`config.mk`:
```
export PLATFORM = ihp-sg13g2
export DESIGN_NAME = unidade_busca_pc_flat
export DESIGN_NICKNAME = d
export VERILOG_FILES = /design/src/rtl/unidade_busca_pc_if.sv /design/src/rtl/unidade_busca_pc.sv /design/src/flat_wrapper.sv
export SDC_FILE = /design/constraint.sdc
export NUM_CORES = 1
export LEC_CHECK = 0
export BUFFER_PORTS_ARGS = -buffer_cell sg13g2_buf_2
export CAP_MARGIN = 20
export CELL_PAD_IN_SITES_DETAIL_PLACEMENT = 0
export CELL_PAD_IN_SITES_GLOBAL_PLACEMENT = 1
export CORE_MARGIN = 25
export CORE_UTILIZATION = 42
export CTS_CLUSTER_SIZE = 5
export DETAILED_ROUTE_END_ITERATION = 16
export PLACE_DENSITY = 0.78
export SYNTH_ARGS = -nofsm -noshare
export SYNTH_HDL_FRONTEND = slang
export SYNTH_SLANG_ARGS = --single-unit
```
`constraint.sdc`:
```
create_clock -name clock -period 1.36 [get_ports clock]
set_clock_uncertainty 0.1 [all_clocks]
set_input_delay 0.068 -clock clock [delete_from_list [all_inputs] [get_ports clock]]
set_output_delay 0.068 -clock clock [all_outputs]
set_load 0.01 [all_outputs]
```
`src/rtl/unidade_busca_pc_if.sv`:
```
// Bus between the control unit and the PC/fetch unit: PC-source select, halt,
// branch target and front-panel button in; PC, release pulse, wait flag and counter out.
interface unidade_busca_pc_if #(
  parameter int ADDR_W = 10,
  parameter int CNT_W  = 16
);
  logic [1:0]        controle_MUX4;
  logic              HALT;
  logic              zero_alu;
  logic [ADDR_W-1:0] alvo;
  logic              botao_fisico;
  logic [ADDR_W-1:0] pc;
  logic              botao;
  logic              parado;
  logic [CNT_W-1:0]  instr_count;

  modport master (
    output controle_MUX4, HALT, zero_alu, alvo, botao_fisico,
    input  pc, botao, parado, instr_count
  );

  modport slave (
    input  controle_MUX4, HALT, zero_alu, alvo, botao_fisico,
    output pc, botao, parado, instr_count
  );
endinterface

```
`src/rtl/unidade_busca_pc.sv`:
```
// Program counter, next-PC selection and halt/button wait sequencing.
// Optional button debounce is built when BUSCA_DEBOUNCE_EN is defined.
module unidade_busca_pc #(
  parameter int          ADDR_W          = 10,
  parameter int unsigned RESET_PC        = 0,
  parameter int          DEBOUNCE_CYCLES = 16,
  parameter int          CNT_W           = 16
) (
  input  logic              clock,
  input  logic              reset,
  unidade_busca_pc_if.slave bus
);

  typedef enum logic [1:0] {EXEC, ESPERA, LIBERA} state_t;

  state_t            state;
  logic [ADDR_W-1:0] pc;
  logic [CNT_W-1:0]  instr_count;
  logic              botao;
  logic              parado;
  logic              btn_p0;
  logic              btn_p1;
  logic              btn_prev;
  logic              btn_acc;
  logic              btn_rise;

  if (DEBOUNCE_CYCLES < 1) begin : g_bad_debounce
    $error("DEBOUNCE_CYCLES must be at least 1");
  end

  function automatic logic [ADDR_W-1:0] pc_inc(input logic [ADDR_W-1:0] cur);
    return cur + ADDR_W'(1);
  endfunction

  function automatic logic [CNT_W-1:0] sat_inc(input logic [CNT_W-1:0] v);
    return (&v) ? v : v + CNT_W'(1);
  endfunction

  function automatic logic [ADDR_W-1:0] next_pc(input logic [1:0]        sel,
                                                input logic              z,
                                                input logic [ADDR_W-1:0] cur,
                                                input logic [ADDR_W-1:0] tgt);
    logic [ADDR_W-1:0] r;
    case (sel)
      2'b01:   r = z  ? tgt : pc_inc(cur);
      2'b10:   r = !z ? tgt : pc_inc(cur);
      2'b11:   r = tgt;
      default: r = pc_inc(cur);
    endcase
    return r;
  endfunction

  // Button synchroniser (btn_p1 is the synchronised level btn_s)
  always_ff @(posedge clock or posedge reset) begin
    if (reset) begin
      btn_p0 <= 1'b0;
      btn_p1 <= 1'b0;
    end else begin
      btn_p0 <= bus.botao_fisico;
      btn_p1 <= btn_p0;
    end
  end

`ifdef BUSCA_DEBOUNCE_EN
  localparam int DEB_W = $clog2(DEBOUNCE_CYCLES + 1);

  logic [DEB_W-1:0] deb_cnt;
  logic             deb_level;

  // Accept a new level only after it has held for DEBOUNCE_CYCLES samples
  always_ff @(posedge clock or posedge reset) begin
    if (reset) begin
      deb_cnt   <= '0;
      deb_level <= 1'b0;
    end else if (btn_p1 == deb_level) begin
      deb_cnt <= '0;
    end else if (deb_cnt == DEB_W'(DEBOUNCE_CYCLES - 1)) begin
      deb_level <= btn_p1;
      deb_cnt   <= '0;
    end else begin
      deb_cnt <= deb_cnt + DEB_W'(1);
    end
  end

  assign btn_acc = deb_level;
`else
  assign btn_acc = btn_p1;
`endif

  assign btn_rise = btn_acc & ~btn_prev;

  // Sequencer: pc, counter and the botao/parado flags are all registered
  always_ff @(posedge clock or posedge reset) begin
    if (reset) begin
      state       <= EXEC;
      pc          <= ADDR_W'(RESET_PC);
      instr_count <= '0;
      botao       <= 1'b0;
      parado      <= 1'b0;
      btn_prev    <= 1'b0;
    end else begin
      btn_prev <= btn_acc;
      case (state)
        EXEC: begin
          botao <= 1'b0;
          if (bus.HALT) begin
            state  <= ESPERA;
            parado <= 1'b1;
          end else begin
            pc          <= next_pc(bus.controle_MUX4, bus.zero_alu, pc, bus.alvo);
            instr_count <= sat_inc(instr_count);
            parado      <= 1'b0;
          end
        end
        ESPERA: begin
          if (btn_rise) begin
            state  <= LIBERA;
            botao  <= 1'b1;
            parado <= 1'b0;
          end else begin
            botao  <= 1'b0;
            parado <= 1'b1;
          end
        end
        LIBERA: begin
          botao <= 1'b0;
          // HALT still high here is a control fault: keep waiting
          if (bus.HALT) begin
            state  <= ESPERA;
            parado <= 1'b1;
          end else begin
            state       <= EXEC;
            pc          <= pc_inc(pc);
            instr_count <= sat_inc(instr_count);
            parado      <= 1'b0;
          end
        end
        default: begin
          state  <= EXEC;
          botao  <= 1'b0;
          parado <= 1'b0;
        end
      endcase
    end
  end

  assign bus.pc          = pc;
  assign bus.botao       = botao;
  assign bus.parado      = parado;
  assign bus.instr_count = instr_count;

endmodule

```
`src/flat_wrapper.sv`:
```
// flat-port wrapper written by rule: the top's interface ports become plain ports
module unidade_busca_pc_flat 
#(
  parameter int          ADDR_W          = 10,
  parameter int unsigned RESET_PC        = 0,
  parameter int          DEBOUNCE_CYCLES = 16,
  parameter int          CNT_W           = 16
)
  (clock, reset, bus_controle_MUX4, bus_HALT, bus_zero_alu, bus_alvo, bus_botao_fisico, bus_pc, bus_botao, bus_parado, bus_instr_count);
  unidade_busca_pc_if #(.ADDR_W(ADDR_W), .CNT_W(CNT_W)) bus_i ();
  input  logic clock;
  input  logic reset;
  input wire logic [$bits(bus_i.controle_MUX4)-1:0] bus_controle_MUX4;
  input wire logic [$bits(bus_i.HALT)-1:0] bus_HALT;
  input wire logic [$bits(bus_i.zero_alu)-1:0] bus_zero_alu;
  input wire logic [$bits(bus_i.alvo)-1:0] bus_alvo;
  input wire logic [$bits(bus_i.botao_fisico)-1:0] bus_botao_fisico;
  output wire logic [$bits(bus_i.pc)-1:0] bus_pc;
  output wire logic [$bits(bus_i.botao)-1:0] bus_botao;
  output wire logic [$bits(bus_i.parado)-1:0] bus_parado;
  output wire logic [$bits(bus_i.instr_count)-1:0] bus_instr_count;
  assign bus_i.controle_MUX4 = bus_controle_MUX4;
  assign bus_i.HALT = bus_HALT;
  assign bus_i.zero_alu = bus_zero_alu;
  assign bus_i.alvo = bus_alvo;
  assign bus_i.botao_fisico = bus_botao_fisico;
  assign bus_pc = bus_i.pc;
  assign bus_botao = bus_i.botao;
  assign bus_parado = bus_i.parado;
  assign bus_instr_count = bus_i.instr_count;
  unidade_busca_pc #(.ADDR_W(ADDR_W), .RESET_PC(RESET_PC), .DEBOUNCE_CYCLES(DEBOUNCE_CYCLES), .CNT_W(CNT_W)) u_core (.clock(clock), .reset(reset), .bus(bus_i));
endmodule
```
; ---- Word-level counts from Yosys, hierarchy flattened
; Index checks and enable logic that the tools add are counted.
[word_totals]
regBits = 33
input_bits = 17
out_inout_bits = 28
elab_cells = 45
[op_classes]
addsub = 2
n_eq_ne = 9
n_mux = 15
bitwise = 4
reduce_logical = 7
[ops]
columns = op, count
row1 = $mux W10, 4
row2 = $pmux W10 S3, 1
row3 = $pmux W10 S2, 1
row4 = $add A16 B1 Y16 const B, 1
row5 = $reduce_and A16 Y1, 1
row6 = $add A10 B1 Y10 const B, 1
row7 = $eq A2 B2 Y1 const B, 3
row8 = $ne A2 B2 Y1 const B, 3
row9 = $pmux W2 S3, 1
row10 = $reduce_and A3 Y1, 2
row11 = $mux W1, 5
row12 = $eq A2 B1 Y1 const B, 2
row13 = $mux W2, 2
row14 = $not A1 Y1, 3
row15 = $logic_not A2 Y1, 1
row16 = $ne A2 B1 Y1 const B, 1
row17 = $pmux W1 S2, 1
row18 = $reduce_and A2 Y1, 1
row19 = $reduce_bool A2 Y1, 1
row20 = $reduce_or A2 Y1, 1
row21 = $and A1 B1 Y1, 1

; ---- Logic depth before layout (Yosys ltp)
; Gate-level depths: netlist of the first run.
[depth]
word_depth = 5
ltp_mapped = 5
ltp_nobuf = 4

; ---- Worst setup path before layout of the first run
; Ideal clock, no wire load.
[synth_path]
path_type = flip-flop to flip-flop
startpoint = register u_core.instr_count[3], in the netlist u_core.bus.instr_count[3]
endpoint = register u_core.instr_count[14], in the netlist u_core.bus.instr_count[14]
setup_ns = 0.122
t_arrival_ns = 1.048
required_ns = 1.138
path_slack_ns = 0.090
path_stages_with_launch = 5
n_path_buf = 0
period_less_slack_ns = 1.270
cell_sequence = dfrbpq_1 > and4_2 > nand4_1 > nor3_2 > mux2_1
[synth_via]
elab_chain_cells = 3
word_cells_on_any_way = 4
classes_between = 1 x add/sub / 1 x bitwise / 2 x reduce/logical
[synth_rtl]
columns = item, line_no
row1 = "start, declared", unidade_busca_pc.sv:18  ; logic [CNT_W-1:0] instr_count;
row2 = "start signal, assigned", unidade_busca_pc.sv:111  ; instr_count <= sat_inc(instr_count);
row3 = "start signal, assigned", unidade_busca_pc.sv:134  ; instr_count <= sat_inc(instr_count);
row4 = "parallel branches: the longest is 3 deep, another holds $add A16 B1 Y16", --
; Parallel ways; which one is timed is not known.
; A chain may end at the register's enable or synchronous reset.

; ---- Final worst setup path of the first run
[layout_path]
startpoint = input port bus_HALT
endpoint = register u_core.pc[7], in the netlist u_core.bus.pc[7]
[layout_via]
elab_chain_cells = 2
word_cells_on_any_way = 3
classes_between = 2 x eq/ne / 1 x reduce/logical
[layout_rtl]
columns = item, line_no
row1 = "start, declared", flat_wrapper.sv:14  ; input wire logic [$bits(bus_i.HALT)-1:0] bus_HALT;
row2 = $ne A2 B2 Y1 (no source line), --
row3 = $reduce_and A3 Y1 (no source line) *, --
row4 = "end signal, assigned", unidade_busca_pc.sv:96  ; pc <= ADDR_W'(RESET_PC);
row5 = "end signal, assigned", unidade_busca_pc.sv:110  ; pc <= next_pc(bus.controle_MUX4, bus.zero_alu, pc, bus.alvo);
row6 = "end signal, assigned", unidade_busca_pc.sv:133  ; pc <= pc_inc(pc);
row7 = "end, declared", unidade_busca_pc.sv:17  ; logic [ADDR_W-1:0] pc;
; Mark *: on every way between the ends. The rest lies on a longest branch, timed or not.

==> results of run 1 <==
[power by group through the flow]
| stage | registers, W | logic, W | clock network, W |
|---|---|---|---|
| CTS | 0.00182 | 0.000697 | 0.000512 |
| floorplan | 0.00185 | 0.000320 | 0 |
| finish | 0.00181 | 0.000682 | 0.000498 |
| global route | 0.00184 | 0.000774 | 0.000563 |
| detailed placement | 0.00183 | 0.000684 | 0 |
| global placement | 0.00181 | 0.000679 | 0 |
[through the flow]
stage / power, W / utilization / instance area (um2) / std cells
after floorplan: 0.00217 / - / 2960 / 167
after global placement: 0.00249 / 0.521 / 3440 / 221
after detailed placement: 0.00251 / 0.521 / 3440 / 221
after CTS: 0.00302 / 0.559 / 3690 / 242
after global routing: 0.00318 / 0.560 / 3690 / 243
final: 0.00299 / 0.560 / 3690 / 243
[Yosys cell counts (all sizes together), types with 6 or more instances]
cell,instances,share of area
and4,6,0.030
a21oi,7,0.021
o21ai,12,0.037
nor3,11,0.039
nand4,7,0.026
inv,17,0.031
and2,10,0.031
dfrbpq,33,0.55
mux2,7,0.043
buf,6,0.015
nand3,7,0.021
nor2,9,0.023
a22oi,7,0.026
[worst min path at each step]
stage | from | end | slack, ns | cells past startpoint
floorplan | bus_botao_fisico | u_core.btn_p0 | 0.0002 | 0
global placement | bus_botao_fisico | u_core.btn_p0 | 0.06 | 1
detailed placement | bus_botao_fisico | u_core.btn_p0 | 0.06 | 1
CTS | bus_alvo[6] | u_core.bus.pc[6] | 0.008 | 4
global route | bus_alvo[6] | u_core.bus.pc[6] | 0.01 | 4
finish | bus_alvo[6] | u_core.bus.pc[6] | 0.01 | 4
[logic make-up (layout without fill, tap and decap cells)]
group,Yosys count,count (layout),share of synthesized area
muxes,7,7,0.0429
AOI/OAI and AO/OA,31,31,0.107
xor gates and xnor gates,6,6,0.0294
DFF,33,33,0.546
and+or+nand+nor,67,67,0.228
buffers and inverters,23,99,0.0460
[worst reg2reg max path, stage by stage, from the launching register on]
cell,delay [ns]
dfrbpq_1,0.24
nand4_1,0.29
nor4_1,0.27
nor3_1,0.11
xor2_1,0.11
[registers in the layout, indices dropped and copies added (netlist names)]
name / flops
u_core.btn_acc: 1
u_core.btn_p0: 1
u_core.btn_prev: 1
u_core.bus.botao: 1
u_core.bus.instr_count: 16
u_core.bus.parado: 1
u_core.bus.pc: 10
u_core.state: 2
[repair_timing]
| item | in CTS | in global routing |
|---|---|---|
| setup buffers | 0 | 1 |
| setup endpoints to repair | 0 | 1 |
| hold endpoints to repair | 6 | 0 |
| hold buffers | 5 | 0 |
[layout make-up]
class,count,area [um2],share of cell area
Sequential cell,33,1620,0.438
Clock inverter,7,38.1,0.0103
Timing Repair Buffer,66,610,0.165
Inverter,17,92.5,0.0250
Multi-Input combinational cell,111,1210,0.327
Clock buffer,9,131,0.0354
[per-layer routing]
metal / wire length [um] / track usage
Metal4: 27 / 0
Metal5: 0 / 0
Metal3: 2710 / 0.0805
Metal2: 3320 / 0.119
==> results.txt, run 1 <==
combinational share of power -> 0.228
FF-to-FF End -> u_core.bus.instr_count[3]
Chip Width -> 134 um
fmax -> 788 MHz
FP Rows -> 21
Cell variety after synth -> 26
#FFs+latches synth -> 33
RSZ-0062 raised after global routing -> false
crit end category -> flop
reg2reg path depth -> 4
pin count of the biggest net entering global routing -> 9
Net count, final -> 255
Post-Place Worst Slack -> 0.119 ns
r2r setup slk -> 0.11 ns
Net Count, Synth -> 184
final hold violations -> 0
initial drt markers -> 79
Leak -> 199 nW
Routed WL -> 6050 um
die height -> 134 um
PD cells -> 810 nW/um2
antenna violations before repair -> 0
# IOs -> 45
internal power -> 0.00224 W
area grow syn2layout -> 24.8%
CP Depth -> 8
share of power burned in registers -> 0.606
Hold/Removal Path Class -> input port to flop
relative slew slack -> 0.889
Psw -> 0.000755 W
crit-path leading delay family -> buffers and inverters
Port Buf Inserts -> 44
outcome -> finished clean
TritonCTS Sinks -> 33
Post-Syn Area -> 2960 um2
CP Launch Point -> bus_HALT
CP required -> 1.35 ns
# DRC -> 0
CP Max Fanout -> 7
Overflow after GRT -> 0
global-route wire length before repair -> 9520 um
area of the core -> 6590 um2
Critical path destination -> u_core.bus.pc[7]
endpoints failing setup -> 0
sw frac -> 0.252
commonest register cell after synthesis -> dfrbpq_1
Final Critical Period -> 1.27 ns
post-CTS sizing -> 0
first drt pass iteration count -> 4
# Taps -> 0
Final Wtd Congestion -> 0.535
critical-path cell list -> dlygate4sd3_1, buf_2, nor2_2, buf_1, buf_1, buf_2, and4_1, a221oi_1
Synth Warn # -> 1
Setup crit start kind -> input port
Syn Inst Count -> 167
H-Tree Depth -> 3
setup TNS -> 0 ns
Buf/Inv on CP -> 5
share of layout cells above drive strength 1 -> 0.247
Fillers -> 370
Bufs on Longest Clock Path -> 2
VDD IR max -> 5550 uV
pins over their slew limit -> 0
post-synthesis sequential area ratio -> 0.546
Starting Density -> 0.449
max-cap violation count -> 0
most frequent cells in the layout -> buf_2, dfrbpq_1, inv_1, buf_1, o21ai_1
via count -> 1396
Clock Tree Root -> buf_4
clk slew on worst S/H paths -> 0.04 ns
post-DR wirelength/cell -> 24.9 um
hold_ws -> 0.0116 ns
vias in the first global route -> 1484
Clock Power Share -> 0.166
Die Area -> 17900 um2
Worst EP arrival -> 1.26 ns
CTS tree -> built
routed vias/inst -> 5.74
Final ANT Viol Nets -> 0
Critical R2R Launch -> u_core.bus.instr_count[8]
fin crit share -> 0.933
hpwl dp -> 4830 um
worst setup margin -> 0.0913 ns
Skew-Pair Late Insertion Delay -> 0.22 ns
CP max stage delay -> 0.36 ns
n_diodes -> 0
Worst Path Class, Setup -> input port to flop
Avg Synthesized Cell Area -> 17.7 um2
CTS Buf Count -> 9
max-fanout violation count -> 0
Worst Max-Slew Pin Slew -> 0.278 ns
commonest non-fill, non-tap cell in the layout -> buf_2
CP max-delay cell -> dlygate4sd3_1
GR Util All Layers -> 0.0488
Power figures use the tool's default switching activity.
==> run 2, diff against run 1 <==
--- a/config.mk
+++ b/config.mk
@@ -5,15 +5,16 @@
 export SDC_FILE = /design/constraint.sdc
 export NUM_CORES = 1
 export LEC_CHECK = 0
+export ABC_AREA = 1
 export BUFFER_PORTS_ARGS = -buffer_cell sg13g2_buf_2
 export CAP_MARGIN = 20
 export CELL_PAD_IN_SITES_DETAIL_PLACEMENT = 0
 export CELL_PAD_IN_SITES_GLOBAL_PLACEMENT = 1
 export CORE_MARGIN = 25
-export CORE_UTILIZATION = 42
+export CORE_UTILIZATION = 41
 export CTS_CLUSTER_SIZE = 5
 export DETAILED_ROUTE_END_ITERATION = 16
-export PLACE_DENSITY = 0.78
+export PLACE_DENSITY = 0.77
 export SYNTH_ARGS = -nofsm -noshare
 export SYNTH_HDL_FRONTEND = slang
 export SYNTH_SLANG_ARGS = --single-unit
==> results.txt, run 2 <==
outcome -> complete, but fails checks (was finished clean)
failing checks -> setup timing
CP required -> 1.34 ns (was 1.35 ns)
pin count of the biggest net entering global routing -> 9 (unchanged)
area of the core -> 6630 um2 (was 6590 um2)
area leader, netlist -> dfrbpq_1 (unchanged)
Final Wtd Congestion -> 0.512 (was 0.535)
Final Critical Period -> 1.54 ns (was 1.27 ns)
Net Count, Synth -> 196 (was 184)
Bufs on Longest Clock Path -> 2 (unchanged)
Buf/Inv on CP -> 1 (was 5)
most frequent cells in the layout -> buf_2, buf_1, inv_1, dfrbpq_1, o21ai_1 (was buf_2, dfrbpq_1, inv_1, buf_1, o21ai_1)
endpoints failing setup -> 16 (was 0)
CP Max Fanout -> 8 (was 7)
CP max-delay cell -> dfrbpq_2 (was dlygate4sd3_1)
commonest non-fill, non-tap cell in the layout -> buf_2 (unchanged)
CP most frequent cell -> nand2_2
VDD IR max -> 13400 uV (was 5550 uV)
Biggest register -> u_core.bus.instr_count (unchanged)
Synth Warn # -> 1 (unchanged)
Syn Inst Count -> 179 (was 167)
hpwl dp -> 4850 um (was 4830 um)
CP max stage delay -> 0.20 ns (was 0.36 ns)
Avg Synthesized Cell Area -> 16.3 um2 (was 17.7 um2)
crit end category -> flop (unchanged)
max FFs per register -> 16 (unchanged)
clk slew on worst S/H paths -> 0.04 ns (about the same)
PD cells -> 709 nW/um2 (was 810 nW/um2)
fmax -> 650 MHz (was 788 MHz)
critical-path cell list -> nand2_2, nor3_2, nand4_1, nor3_2, nand3_1, nor3_2, nand2_2, nand2_2, buf_8, nand2_2, o21ai_1 (was dlygate4sd3_1, buf_2, nor2_2, buf_1, buf_1, buf_2, and4_1, a221oi_1)
pins over their slew limit -> 0 (unchanged)
Post-Syn Area -> 2920 um2 (was 2960 um2)
Synth top area share -> 0.554 (was 0.546)
die height -> 134 um (about the same)
routed vias/inst -> 5.38 (was 5.74)
biggest registers after layout -> u_core.bus.instr_count x16, u_core.bus.pc x10, u_core.state x2 (unchanged)
max-fanout violation count -> 0 (unchanged)
post-DR wirelength/cell -> 22.5 um (was 24.9 um)
Chip Width -> 134 um (about the same)
Clock Tree Root -> buf_4 (unchanged)
Non-Filler Instances -> 294 (was 243)
Port Buf Inserts -> 44 (unchanged)
n_diodes -> 0 (unchanged)
Worst Path Class, Setup -> flop to flop (was input port to flop)
max-cap violation count -> 0 (unchanged)
Skew-Pair Late Insertion Delay -> 0.22 ns (about the same)
H-Tree Depth -> 3 (unchanged)
Cell variety after synth -> 22 (was 26)
placed insts -> 248 (was 221)
first drt pass iteration count -> 4 (unchanged)
Final ANT Viol Nets -> 0 (unchanged)
most common cell in the netlist -> dfrbpq_1 (unchanged)
# DRC -> 0 (unchanged)
Synth top cells by count -> dfrbpq_1, nand2_1, inv_1 (was dfrbpq_1, inv_1, o21ai_1)
r2r setup slk -> -0.18 ns (was 0.11 ns)
Leak -> 181 nW (was 199 nW)
xor and xnor fraction of the mapped netlist area -> 0.0597 (was 0.0294)
Simple-Gate Fraction of Synth Area -> 0.183 (was 0.228)
# Taps -> 0 (unchanged)
commonest register cell after synthesis -> dfrbpq_1 (unchanged)
via count -> 1583 (was 1396)
Routed WL -> 6610 um (was 6050 um)
CTS tree -> built (unchanged)
FP Rows -> 21 (unchanged)
#FFs+latches synth -> 33 (unchanged)
worst setup margin -> -0.179 ns (was 0.0913 ns)
TritonCTS Sinks -> 33 (unchanged)
Synth area leaders -> dfrbpq_1, nand2_1, o21ai_1 (was dfrbpq_1, mux2_1, o21ai_1)
Setup crit start kind -> flop (was input port)
Die Area -> 18100 um2 (was 17900 um2)
GR Util All Layers -> 0.0516 (was 0.0488)
Starting Density -> 0.440 (was 0.449)
initial drt markers -> 99 (was 79)
Hold/Removal Path Class -> input port to flop (unchanged)
CTS Buf Count -> 9 (unchanged)
area grow syn2layout -> 41.5% (was 24.8%)
fin crit share -> 1.13 (was 0.933)
Net count, final -> 306 (was 255)
Overflow after GRT -> 0 (unchanged)
storage element area -> 1620 um2 (about the same)
mux contribution to synthesized area -> 0.00622 (was 0.0429)
Fillers -> 358 (was 370)
Util after Layout -> 0.623 (was 0.560)
Worst Max-Slew Pin Slew -> 0.240 ns (was 0.278 ns)
crit-path leading delay family -> simple AND/OR/NAND/NOR gates (was buffers and inverters)
global-route wire length before repair -> 10200 um (was 9520 um)
final hold violations -> 0 (unchanged)
post-synthesis sequential area ratio -> 0.554 (was 0.546)
vias in the first global route -> 1593 (was 1484)
Worst EP arrival -> 1.52 ns (was 1.26 ns)
RSZ-0062 raised after global routing -> true (was false)
antenna violations before repair -> 0 (unchanged)
area fraction in compound gates after synthesis -> 0.125 (was 0.107)
# IOs -> 45 (unchanged)
multi-input logic area -> 1180 um2 (was 1210 um2)
relative slew slack -> 0.904 (was 0.889)
main combinational cell family by area after synthesis -> simple AND/OR/NAND/NOR gates (unchanged)
share of layout cells above drive strength 1 -> 0.327 (was 0.247)
[run 2: cell types whose count changed in the layout (fill, tap and decap cells not counted), sizes merged, moves of 7 or more]
cell,change
inv,+10
and2,-8
o21ai,+8
nand2,+29
buf,+31
xnor2,+7
[run 2: power by group]
part           total [W]  switching, W  internal, W
sequential       0.00169     0.0000930      0.00160
clock           0.000500      0.000242     0.000258
combinational   0.000740      0.000385     0.000354
[run 2: area by class of cell]
cell class / instances / area share
clock buffers: 9 / 0.0316
clock inverters: 7 / 0.00923
inverters: 27 / 0.0360
multi-input cells: 115 / 0.287
flip-flops and latches: 33 / 0.393
repair buffers: 103 / 0.243
[run 2: tightest hold or removal path: stages]
cell and delay, ns:
buf_2 0.06, nor2_2 0.06, o21ai_1 0.08
[run 2: metal layers]
layer,global-route usage,wire length (um),vias up
Metal5,0,0,-
Metal4,0,212,0
Metal3,0.0721,2590,43
Metal2,0.142,3800,708
Metal1,-,-,832
[run 2: cell families after synthesis]
family	after synthesis
AND/OR/NAND/NOR	63
AO/OA/AOI/OAI	39
flip-flops	33
XOR/XNOR	12
buffers and inverters	31
multiplexers	1
[run 2: path summary, 6_finish.rpt]
check | endpoint | cells past startpoint | startpoint
worst min register to register | u_core.btn_acc | 0 | u_core.btn_p0
max in group asynchronous | u_core.bus.instr_count[4] | 3 | reset
worst min-delay path | u_core.bus.pc[9] | 3 | bus_HALT
worst max-delay path | u_core.bus.instr_count[5] | 11 | u_core.bus.instr_count[0]
min in group asynchronous | u_core.bus.instr_count[0] | 2 | reset
worst max register to register | u_core.bus.instr_count[5] | 11 | u_core.bus.instr_count[0]
[run 2: repair_timing]
item,in CTS,in global routing
endpoints found under the setup margin,17,19
endpoints found under the hold margin,11,0
hold buffers,11,0
gates resized for setup,13,17
pin swaps,1,7
setup buffers,21,6
[run 2: per-stage QoR]
stage	setup TNS (ns)	total power (W)	hold slack [ns]	cell area (um2)	setup WS, ns
2_1_floorplan	-3.37	0.00203	0.000230	2930	-0.233
3_3_place_gp	-1.03	0.00233	0.0607	3510	-0.0831
3_5_place_dp	-2.06	0.00235	0.0624	3510	-0.152
4_1_cts	-1.06	0.00290	0.00661	4060	-0.0909
5_1_grt	-4.21	0.00310	0.00569	4130	-0.292
6_report	-2.45	0.00293	0.0122	4130	-0.179
==> run 3, diff against run 2 <==
--- a/config.mk
+++ b/config.mk
@@ -15,6 +15,7 @@
 export CTS_CLUSTER_SIZE = 5
 export DETAILED_ROUTE_END_ITERATION = 16
 export PLACE_DENSITY = 0.77
+export SKIP_LAST_GASP = 1
 export SYNTH_ARGS = -nofsm -noshare
 export SYNTH_HDL_FRONTEND = slang
 export SYNTH_SLANG_ARGS = --single-unit
==> results.txt, run 3 (synthesized netlist as in run 2, its figures left out) <==
crit end category -> flop (unchanged)
CP required -> 1.36 ns (was 1.34 ns)
# IOs -> 45 (unchanged)
CP most frequent cell -> nor3_2 (was nand2_2)
Critical R2R Launch -> u_core.bus.instr_count[0] (unchanged)
PD cells -> 708 nW/um2 (was 709 nW/um2)
area grow syn2layout -> 41.5% (about the same)
max FFs per register -> 16 (unchanged)
hpwl dp -> 4850 um (unchanged)
Leak -> 181 nW (about the same)
VDD IR max -> 13500 uV (was 13400 uV)
failing checks -> setup timing (unchanged)
Bufs on Longest Clock Path -> 2 (unchanged)
vias in the first global route -> 1592 (was 1593)
max-fanout violation count -> 0 (unchanged)
CTS Buf Count -> 9 (unchanged)
Final ANT Viol Nets -> 0 (unchanged)
Post-Place Worst Slack -> -0.152 ns (unchanged)
Final Critical Period -> 1.51 ns (was 1.54 ns)
final hold violations -> 0 (unchanged)
reg2reg path depth -> 11 (unchanged)
Worst EP arrival -> 1.51 ns (was 1.52 ns)
# DRC -> 0 (unchanged)
RSZ-0062 raised after global routing -> true (unchanged)
TritonCTS Sinks -> 33 (unchanged)
Final Wtd Congestion -> 0.512 (unchanged)
hold path endpoint -> u_core.bus.pc[9] (unchanged)
biggest registers after layout -> u_core.bus.instr_count x16, u_core.bus.pc x10, u_core.state x2 (unchanged)
initial drt markers -> 84 (was 99)
pins over their slew limit -> 0 (unchanged)
max-cap violation count -> 0 (unchanged)
Util after Layout -> 0.623 (about the same)
placed insts -> 248 (unchanged)
endpoints failing setup -> 16 (unchanged)
r2r setup slk -> -0.15 ns (was -0.18 ns)
Skew-Pair Late Insertion Delay -> 0.22 ns (about the same)
H-Tree Depth -> 3 (unchanged)
most frequent cells in the layout -> buf_2, buf_1, inv_1, dfrbpq_1, o21ai_1 (unchanged)
Port Buf Inserts -> 44 (unchanged)
Die Area -> 18100 um2 (unchanged)
area of the core -> 6630 um2 (unchanged)
antenna violations before repair -> 0 (unchanged)
FP Rows -> 21 (unchanged)
hold_ws -> 0.0142 ns (was 0.0122 ns)
Worst Max-Slew Pin Slew -> 0.237 ns (was 0.240 ns)
Chip Width -> 134 um (unchanged)
CTS tree -> built (unchanged)
Non-Filler Instances -> 295 (was 294)
Hold/Removal Path Class -> input port to flop (unchanged)
Net count, final -> 307 (was 306)
fin crit share -> 1.11 (was 1.13)
Placed Area -> 3510 um2 (unchanged)
n_diodes -> 0 (unchanged)
Fillers -> 359 (was 358)
fmax -> 662 MHz (was 650 MHz)
clk slew on worst S/H paths -> 0.04 ns (about the same)
Overflow after GRT -> 0 (unchanged)
worst setup margin -> -0.150 ns (was -0.179 ns)
GR Util All Layers -> 0.0515 (was 0.0516)
CP Max Fanout -> 4 (was 8)
routed vias/inst -> 5.36 (was 5.38)
final instance area -> 4130 um2 (about the same)
Clock Tree Root -> buf_4 (unchanged)
CP max-delay cell -> dfrbpq_2 (unchanged)
worst hold start -> bus_HALT (unchanged)
share of layout cells above drive strength 1 -> 0.319 (was 0.327)
# Taps -> 0 (unchanged)
CP max stage delay -> 0.20 ns (about the same)
Biggest register -> u_core.bus.instr_count (unchanged)
relative slew slack -> 0.906 (was 0.904)
post-DR wirelength/cell -> 22.4 um (was 22.5 um)
global-route wire length before repair -> 10200 um (about the same)
FF-to-FF End -> u_core.bus.instr_count[14] (was u_core.bus.instr_count[5])
Starting Density -> 0.440 (unchanged)
outcome -> complete, but fails checks (unchanged)
commonest non-fill, non-tap cell in the layout -> buf_2 (unchanged)
first drt pass iteration count -> 4 (unchanged)
Routed WL -> 6620 um (was 6610 um)
die height -> 134 um (unchanged)
pin count of the biggest net entering global routing -> 9 (unchanged)
Worst Path Class, Setup -> flop to flop (unchanged)
Setup crit start kind -> flop (unchanged)
via count -> 1581 (was 1583)
Hold Path Cell Cnt -> 3 (unchanged)
critical-path cell list -> nand2_2, nor3_2, nand4_1, nor3_2, nand3_1, nor3_2, buf_2, nand3_1, buf_4, nand2_2, nor2b_1 (was nand2_2, nor3_2, nand4_1, nor3_2, nand3_1, nor3_2, nand2_2, nand2_2, buf_8, nand2_2, o21ai_1)
[run 3: worst max path at each step]
stage / from / to / slack, ns / cells past startpoint
final: u_core.bus.instr_count[0] / u_core.bus.instr_count[14] / -0.15 / 11
after global routing: u_core.bus.instr_count[0] / u_core.bus.instr_count[14] / -0.29 / 11
after detailed placement: u_core.bus.instr_count[1] / u_core.bus.instr_count[5] / -0.15 / 11
after global placement: u_core.bus.instr_count[1] / u_core.bus.instr_count[11] / -0.08 / 11
after floorplan: u_core.bus.instr_count[0] / u_core.bus.instr_count[4] / -0.23 / 11
after CTS: u_core.bus.instr_count[1] / u_core.bus.instr_count[5] / -0.10 / 11
[run 3: cell type report]
class                   instances  area [um2]  area share
inverters                      27         149      0.0360
repair buffers                104        1010       0.244
flip-flops and latches         33        1620       0.393
multi-input cells             115        1180       0.286
clock buffers                   9         131      0.0316
clock inverters                 7        38.1     0.00923
[run 3: timing repair]
| action | 4_1_cts | 5_1_grt |
|---|---|---|
| setup endpoints to repair | 17 | 19 |
| hold buffers | 11 | 0 |
| hold endpoints to repair | 11 | 0 |
| gates cloned | 0 | 0 |
| pin swaps | 1 | 7 |
| setup buffers | 21 | 6 |
| resized for setup | 7 | 19 |
[run 3: worst max-delay path: cells and delay by family (launching register included)]
family        cells  cell delay (ns)
flops             1             0.20
simple gates      9             0.88
buf+inv           2             0.21
[run 3: metal layers]
metal	track usage	routed length [um]	up-vias
Metal1	-	-	834
Metal2	0.142	3830	707
Metal4	0	191	0
Metal3	0.0721	2600	40
Metal5	0	0	-
[run 3: power breakdown]
group,switching (W),internal [W]
registers,0.0000920,0.00160
logic,0.000384,0.000354
clock network,0.000241,0.000258
total,0.000717,0.00221
[run 3: per-stage QoR]
stage	setup TNS [ns]	power, W
after global placement	-1.03	0.00233
final	-2.00	0.00292
after global routing	-4.21	0.00309
after detailed placement	-2.06	0.00235
after floorplan	-3.37	0.00203
after CTS	-1.11	0.00290
